--- src/rtl/regfile_pkg.sv ---
// rtl/regfile_pkg.sv - shared types and constants for the parametrised register file
package regfile_pkg;

   typedef enum logic {
      S_INIT,
      S_RUN
   } rf_state_t;

   localparam logic [63:0] ZERO_WORD = 64'h0;

   function automatic int depth_of(input int addr_w);
      return 1 << addr_w;
   endfunction

endpackage

--- src/rtl/regfile_rdport.sv ---
// rtl/regfile_rdport.sv - one read port: address/enable mux, zero-entry gating, bypass, optional output register
module regfile_rdport
   import regfile_pkg::*;
#(
   parameter int DATA_W    = 8,
   parameter int ADDR_W    = 2,
   parameter int READ_LAT  = 1,
   parameter int ZERO_REG0 = 0
) (
   input  logic              clk,
   input  logic              rst,
   input  logic              busy,
   input  logic              re,
   input  logic [ADDR_W-1:0] ra,
   input  logic [DATA_W-1:0] mem [2**ADDR_W],
   input  logic              wr_acc,
   input  logic [ADDR_W-1:0] wa,
   input  logic [DATA_W-1:0] wd,
   output logic [DATA_W-1:0] rdata
);

   logic              zero_hit;
   logic [DATA_W-1:0] comb_data;
   logic [DATA_W-1:0] rdata_d;
   logic [DATA_W-1:0] rdata_q;

   always_comb begin
      zero_hit  = (ZERO_REG0 != 0) && (ra == '0);
      comb_data = (re && !zero_hit) ? mem[ra] : ZERO_WORD[DATA_W-1:0];
      if (busy || !re || zero_hit) begin
         rdata_d = ZERO_WORD[DATA_W-1:0];
      end else if (wr_acc && (wa == ra)) begin
         rdata_d = wd;
      end else begin
         rdata_d = mem[ra];
      end
   end

   always_ff @(posedge clk) begin
      if (rst) begin
         rdata_q <= ZERO_WORD[DATA_W-1:0];
      end else begin
         rdata_q <= rdata_d;
      end
   end

   // The register exists in both modes; with READ_LAT=0 it is simply unused downstream.
   assign rdata = (READ_LAT == 0) ? comb_data : rdata_q;

endmodule

--- src/rtl/regfile_param.sv ---
// rtl/regfile_param.sv - parametrised two-read-port register file with hardware clear sequencer
module regfile_param
   import regfile_pkg::*;
#(
   parameter int DATA_W    = 8,
   parameter int ADDR_W    = 2,
   parameter int READ_LAT  = 1,
   parameter int ZERO_REG0 = 0
) (
   input  logic              clk,
   input  logic              rst,
   input  logic              clr,
   input  logic [DATA_W-1:0] D,
   input  logic [ADDR_W-1:0] WA,
   input  logic              WE,
   input  logic [ADDR_W-1:0] RAA,
   input  logic [ADDR_W-1:0] RBA,
   input  logic              RAE,
   input  logic              RBE,
   output logic [DATA_W-1:0] portA,
   output logic [DATA_W-1:0] portB,
   output logic              busy,
   output logic              wr_err
);

   localparam int DEPTH = depth_of(ADDR_W);

   logic [DATA_W-1:0] mem_q [DEPTH];
   logic [DATA_W-1:0] mem_d [DEPTH];
   rf_state_t         state_q, state_d;
   logic [ADDR_W-1:0] cnt_q, cnt_d;
   logic              busy_q, busy_d;
   logic              wr_err_q, wr_err_d;
   logic              wr_acc;

   always_comb begin
      state_d  = state_q;
      cnt_d    = cnt_q;
      mem_d    = mem_q;
      wr_err_d = 1'b0;
      wr_acc   = 1'b0;
      case (state_q)
         S_INIT: begin
            mem_d[cnt_q] = ZERO_WORD[DATA_W-1:0];
            cnt_d        = cnt_q + ADDR_W'(1);
            wr_err_d     = WE;
            if (cnt_q == ADDR_W'(DEPTH - 1)) begin
               state_d = S_RUN;
            end
         end
         S_RUN: begin
            // clr wins over a same-cycle write, which is dropped without flagging.
            if (clr) begin
               state_d = S_INIT;
               cnt_d   = '0;
            end else if (WE && !((ZERO_REG0 != 0) && (WA == '0))) begin
               wr_acc    = 1'b1;
               mem_d[WA] = D;
            end
         end
         default: begin
            state_d = S_INIT;
            cnt_d   = '0;
         end
      endcase
      busy_d = (state_d == S_INIT);
   end

   always_ff @(posedge clk) begin
      if (rst) begin
         state_q  <= S_INIT;
         cnt_q    <= '0;
         busy_q   <= 1'b1;
         wr_err_q <= 1'b0;
      end else begin
         state_q  <= state_d;
         cnt_q    <= cnt_d;
         busy_q   <= busy_d;
         wr_err_q <= wr_err_d;
         mem_q    <= mem_d;
      end
   end

   regfile_rdport #(
      .DATA_W   (DATA_W),
      .ADDR_W   (ADDR_W),
      .READ_LAT (READ_LAT),
      .ZERO_REG0(ZERO_REG0)
   ) u_rd_a (
      .clk   (clk),
      .rst   (rst),
      .busy  (busy_q),
      .re    (RAE),
      .ra    (RAA),
      .mem   (mem_q),
      .wr_acc(wr_acc),
      .wa    (WA),
      .wd    (D),
      .rdata (portA)
   );

   regfile_rdport #(
      .DATA_W   (DATA_W),
      .ADDR_W   (ADDR_W),
      .READ_LAT (READ_LAT),
      .ZERO_REG0(ZERO_REG0)
   ) u_rd_b (
      .clk   (clk),
      .rst   (rst),
      .busy  (busy_q),
      .re    (RBE),
      .ra    (RBA),
      .mem   (mem_q),
      .wr_acc(wr_acc),
      .wa    (WA),
      .wd    (D),
      .rdata (portB)
   );

   assign busy   = busy_q;
   assign wr_err = wr_err_q;

endmodule

--- config.mk ---
export PLATFORM = ihp-sg13g2
export DESIGN_NAME = regfile_param
export DESIGN_NICKNAME = d
export VERILOG_FILES = /design/src/rtl/regfile_pkg.sv /design/src/rtl/regfile_rdport.sv /design/src/rtl/regfile_param.sv
export SDC_FILE = /design/constraint.sdc
export NUM_CORES = 1
export LEC_CHECK = 0
export BUFFER_PORTS_ARGS = -buffer_cell sg13g2_buf_2
export CAP_MARGIN = 20
export CELL_PAD_IN_SITES_DETAIL_PLACEMENT = 0
export CELL_PAD_IN_SITES_GLOBAL_PLACEMENT = 1
export CORE_MARGIN = 25
export CORE_UTILIZATION = 24
export CTS_CLUSTER_DIAMETER = 50
export DETAILED_ROUTE_END_ITERATION = 8
export PLACE_DENSITY = 0.44
export SYNTH_ARGS = -nofsm -noshare
export SYNTH_HDL_FRONTEND = slang
export SYNTH_SLANG_ARGS = --single-unit
--- constraint.sdc ---
create_clock -name clk -period 1.31 [get_ports clk]
set_clock_uncertainty 0.15 [all_clocks]
set_input_delay 0.262 -clock clk [delete_from_list [all_inputs] [get_ports clk]]
set_output_delay 0.262 -clock clk [all_outputs]
set_load 0.05 [all_outputs]
==> impl_metrics.py, run 1 <==
metrics = {
    "sta": {
        "maxSlewViolCount": 0,
        "fin_ws_ns": 0.1019,
        "drv_fanout": 0,
        "hold_viol": 0,
        "finalSetupTns_ns": 0,
        "setup_violations": 0,
        "rsz0062_at_grt": "no",
        "tightest_slew_ns": 0.1820,
        "hold_slack_ns": 0.1036,
        "min_period_over_period_pct": 92.22,
        "relSlewSlack_pct": 92.74,
        "fmax_mhz": 827.8,
        "min_period_ns": 1.208,
    },
    "synthesis": {
        "synth-seq-area-share_pct": 50.60,
        "synth-seq-cells": 53,
        "synthCells": 279,
        "syn_area_per_cell_um2": 18.39,
        "synth-warning-count": 1,
        "synth_area_mm2": 0.005131,
        "synth.distinct_cells": 24,
    },
    "setup_path": {
        "end_kind": "flip-flop",
        "critical_path_arrival_ns": 1.11,
        "critPathMaxFanout": 6,
        "start_kind": "flip-flop",
        "worst-endpoint-required_ns": 1.21,
        "path_class": "flip-flop to flip-flop",
    },
    "worst_hold_path": {
        "hold_path.class": "input pin to flip-flop",
    },
    "floorplan": {
        "design.core.area_mm2": 0.02089,
        "tap_cells": 0,
        "rows": 38,
        "die_area_mm2": 0.03850,
        "die-height_um": 196.2,
        "ios": 38,
        "start_util_pct": 24.56,
        "die_w_um": 196.2,
    },
    "clock_network": {
        "post_cts_resized": 0,
        "clockBufferDepth": 2,
        "tritoncts": "done",
        "cts_hold_buf": 0,
        "clockRootBuffer": "buf_8",
        "clock-sinks": 53,
        "numCtsBuffers": 9,
        "clk_latency_ns": 0.18,
        "clk_pin_slew_ns": 0.03,
        "htree_levels": 3,
        "cts_setup_buffers": 0,
    },
    "grt": {
        "antenna_found_initial": 0,
        "grt_pass1_vias": 2382,
        "grt_max_degree": 9,
        "overflow": 0,
        "grt_pass1_wl_um": 16520,
        "grt_usage_pct": 3.866,
    },
    "detailed_routing": {
        "detail_route.wl_per_cell_um": 26.79,
        "vias": 2205,
        "viasPerCell": 5.499,
        "antenna_left": 0,
        "dr.pass1.iters": 4,
        "drt_iter0_drc": 97,
        "drc": 0,
        "drt_wl_total_um": 10740,
    },
    "cells_and_area": {
        "num_antenna_cells": 0,
        "final_nets": 420,
        "nFillCells": 1450,
        "drive_gt1_share_pct": 17.96,
        "syn_to_final_growth_pct": 22.28,
        "layout_common_cells": "dfrbpq_1, tiehi, buf_2, inv_1, nand4_1",
    },
    "pwr": {
        "cellLeakagePower_uw": 0.9261,
        "power_density_mw_per_mm2": 596.0,
        "ir_worst_vdd_mv": 14.92,
    },
    "place": {
        "gp_congestion": 0.5127,
        "dp_slack_ns": 0.01127,
        "port_buffers": 37,
        "hpwl_um": 8637,
    },
    "run_status": {
        "outcome": "finished, final reports clean",
    },
    "flow_run": {
        "cap_violations": 0,
    },
}
## worst paths after layout
path | from | endpoint | slack [ns] | depth (start not counted)
hold reg to reg | mem_q[16] | mem_q[16] | 0.16 | 2
hold / removal | WE | wr_err | 0.10 | 3
setup reg to reg | state_q | mem_q[19] | 0.10 | 5
setup / recovery | state_q | mem_q[19] | 0.10 | 5
## metal layers
layer | up-vias | track usage (%) | wire length (µm)
Metal1 | 1227 | - | -
Metal2 | 972 | 9.309 | 5621
Metal3 | 6 | 6.448 | 5087
Metal4 | 0 | 0 | 34
Metal5 | - | 0 | 0
## per-stage QoR
step | instances | utilization [%] | area, µm² | total power, µW
final | 401 | 30.03 | 6274 | 3739
after global routing | 401 | 30.03 | 6274 | 3895
after CTS | 401 | 30.02 | 6272 | 3781
after detailed placement | 389 | 28.93 | 6044 | 2828
after global placement | 389 | 28.93 | 6044 | 2825
after floorplan | 331 | - | 5509 | 2697
## cells in the mapped netlist, drive strengths merged
cell type,instances,share of area (%)
mux4,16,12
nor2,4,0.57
nor3,3,0.81
nand2,20,2.8
nor2b,2,0.42
dfrbpq,53,51
o21ai,33,5.8
a21o,1,0.25
nand4,34,7.2
inv,36,3.8
xor2,4,1.1
nand2b,19,3.4
nand3,2,0.35
a21oi,23,4.6
tiehi,1,0.14
nand3b,2,0.50
and2,8,1.4
buf,18,4.3
## critical path, stage by stage, from the launching register on
cell and delay (ns):
dfrbpq_1 0.21, buf_1 0.14, a21oi_2 0.17, buf_1 0.18, nand4_1 0.16, o21ai_1 0.06
## logic make-up after synthesis
| group | count (synthesis) | synth area share, % |
|---|---|---|
| XOR/XNOR | 4 | 1.132 |
| buffers and inverters | 54 | 8.098 |
| multiplexers | 16 | 11.88 |
| other | 1 | 0.1414 |
| AO/OA/AOI/OAI | 57 | 10.68 |
| flip-flops | 53 | 50.60 |
| AND/OR/NAND/NOR | 94 | 17.47 |
## power by group
group | internal, µW | switching [µW]
sequential | 2350 | 59.2
clock | 514 | 422
combinational | 200 | 190
## registers in the layout (all words and copies together) (netlist names)
| register | flops |
|---|---|
| busy | 1 |
| cnt_q | 2 |
| state_q | 1 |
| u_rd_b.rdata | 8 |
| u_rd_a.rdata | 8 |
| wr_err | 1 |
| mem_q | 32 |
## layout make-up
class	count	area [µm²]	share of cell area [%]
sequential	53	2596	41.38
multi-input combinational	171	2112	33.66
timing repair buffer	76	756.6	12.06
tie	53	384.7	6.131
clock buffer	9	212.3	3.383
inverter	36	196.0	3.123
clock inverter	3	16.33	0.2603
(Power assumes the default switching activity.)
==> run 2: changes to the inputs <==
==> constraint.sdc (replaced) <==
create_clock -name clk -period 1.31 [get_ports clk]
set_clock_uncertainty 0.15 [all_clocks]
set_input_delay 0.131 -clock clk [delete_from_list [all_inputs] [get_ports clk]]
set_output_delay 0.131 -clock clk [all_outputs]
set_load 0.05 [all_outputs]
==> run 2 against run 1 <==
Against the previous run:
- clock-buffer cell count stayed put
- non-clock buffer count rose by 6
- highest routed layer unchanged
- final cell count is 1.5% higher
- critical endpoint is now mem_q[3]
- final area increased by 1.8%
- fmax fell by 2.7%
- die area stayed put
- global-route usage up 0.22 points
- sequential share of layout area is 0.74 points lower
==> impl_metrics.py, run 2 (synthesis results as in run 1) <==
metrics = {
    "clock_network": {
        "clockBufferDepth": 2,
        "tritoncts": "done",
        "clock-sinks": 53,
        "clk_pin_slew_ns": 0.03,
        "htree_levels": 3,
        "numCtsBuffers": 9,
        "clockRootBuffer": "buf_8",
        "post_cts_resized": 0,
        "clk_latency_ns": 0.18,
    },
    "setup_path": {
        "critical_path_arrival_ns": 1.14,
        "start_kind": "input pin",
        "worst-endpoint-required_ns": 1.21,
        "path_cells": "dlygate4sd3_1 > buf_2 > a21oi_2 > buf_1 > nand4_1 > o21ai_1",
        "critPathMaxFanout": 6,
        "slowest_delay_ns": 0.36,
        "path_class": "input pin to flip-flop",
        "end_kind": "flip-flop",
        "crit_slowest_cell": "dlygate4sd3_1",
    },
    "floorplan": {
        "tap_cells": 0,
        "die_area_mm2": 0.03850,
        "die-height_um": 196.2,
        "start_util_pct": 24.56,
        "die_w_um": 196.2,
        "ios": 38,
        "rows": 38,
        "design.core.area_mm2": 0.02089,
    },
    "sta": {
        "rsz0062_at_grt": "yes",
        "hold_viol": 0,
        "tightest_slew_ns": 0.2588,
        "relSlewSlack_pct": 89.68,
        "drv_fanout": 0,
        "maxSlewViolCount": 0,
        "min_period_ns": 1.241,
        "min_period_over_period_pct": 94.76,
        "fmax_mhz": 805.6,
        "setup_violations": 0,
        "hold_slack_ns": 0.07957,
    },
    "place": {
        "placed_cells": 384,
        "port_buffers": 37,
        "gp_congestion": 0.5088,
        "hpwl_um": 8840,
    },
    "detailed_routing": {
        "wl_metal4_um": 36,
        "drc": 0,
        "vias": 2243,
        "detail_route.wl_per_cell_um": 27.77,
        "drt_iter0_drc": 77,
        "drt_wl_total_um": 11300,
        "routed-wl-metal3_um": 5349,
        "dr.pass1.iters": 4,
        "antenna_left": 0,
        "viasPerCell": 5.511,
        "wl_metal2_um": 5916,
    },
    "cells_and_area": {
        "drive_gt1_share_pct": 16.95,
        "final_cells": 407,
        "regMostFlops": "mem_q",
        "syn_to_final_growth_pct": 24.50,
        "largest_reg_flops": 32,
        "nFillCells": 1416,
        "num_antenna_cells": 0,
        "final_nets": 426,
        "layout_common_cells": "dfrbpq_1, tiehi, buf_2, inv_1, nand4_1",
    },
    "grt": {
        "grt_max_degree": 9,
        "grt_usage_pct": 4.089,
        "grtUsagemetal2_pct": 9.789,
        "grtUsagemetal3_pct": 6.867,
        "overflow": 0,
        "grt_busiest_layer": "Metal2",
        "use_metal4_pct": 0,
        "grt_pass1_vias": 2487,
        "grt_pass1_wl_um": 17220,
        "antenna_found_initial": 0,
    },
    "pwr": {
        "ir_worst_vdd_mv": 5.565,
        "cellLeakagePower_uw": 0.9275,
        "power_density_mw_per_mm2": 587.5,
    },
    "run_status": {
        "outcome": "finished, final reports clean",
    },
    "worst_hold_path": {
        "hold_path.class": "input pin to flip-flop",
    },
    "flow_run": {
        "cap_violations": 0,
    },
}
run 2: cell types whose count changed in the layout (fill, tap and decap cells not counted), sizes merged:
cell	delta
buf	-4
dlygate4sd3	+10
run 2: layout make-up:
type	instances	area [µm²]	area share (%)
Inverter	36	196.0	3.067
Sequential cell	53	2596	40.64
Clock buffer	9	212.3	3.323
Timing Repair Buffer	82	870.9	13.63
Multi-Input combinational cell	171	2112	33.06
Clock inverter	3	16.33	0.2556
Tie cell	53	384.7	6.021
run 2: metrics by stage:
step / total power [µW] / worst slack [ns] / util, % / setup TNS (ns) / area, µm²
finish: 3754 / 0.06866 / 30.58 / 0 / 6389
global route: 3921 / -0.002291 / 30.58 / -0.002291 / 6389
CTS: 3806 / 0.03886 / 30.51 / 0 / 6374
detailed placement: 2829 / 0.03759 / 28.63 / 0 / 5982
global placement: 2831 / 0.05754 / 28.63 / 0 / 5982
floorplan: 2697 / 0.2207 / - / 0 / 5509
run 2: power breakdown:
group          total (µW)  switching [µW]  internal (µW)
logic                 411             198            213
registers            2410            54.1           2350
clock network         934             420            513
total                3750             672           3080
run 2: worst max-delay path: cells and delay by family:
family	cells	cell delay (ns)
buffers and inverters	3	0.63
AO/OA/AOI/OAI	2	0.24
AND/OR/NAND/NOR	1	0.15
run 2: repair_timing:
item,4_1_cts,5_1_grt
endpoints found under the setup margin,0,11
hold buffers,10,0
setup buffers,0,1
hold endpoints to repair,17,0
run 2: final timing paths:
path | from | endpoint | slack [ns] | depth (start not counted)
setup reg to reg | state_q | u_rd_b.rdata[0] | 0.15 | 6
setup / recovery | rst | mem_q[3] | 0.07 | 6
hold reg to reg | mem_q[2] | mem_q[2] | 0.16 | 2
hold / removal | clr | cnt_q[0] | 0.08 | 4
run 2: layer usage:
metal	part of all wire [%]	up-vias
Metal5	0	-
Metal4	0.32	0
Metal3	47	4
Metal2	52	1000
Metal1	-	1239
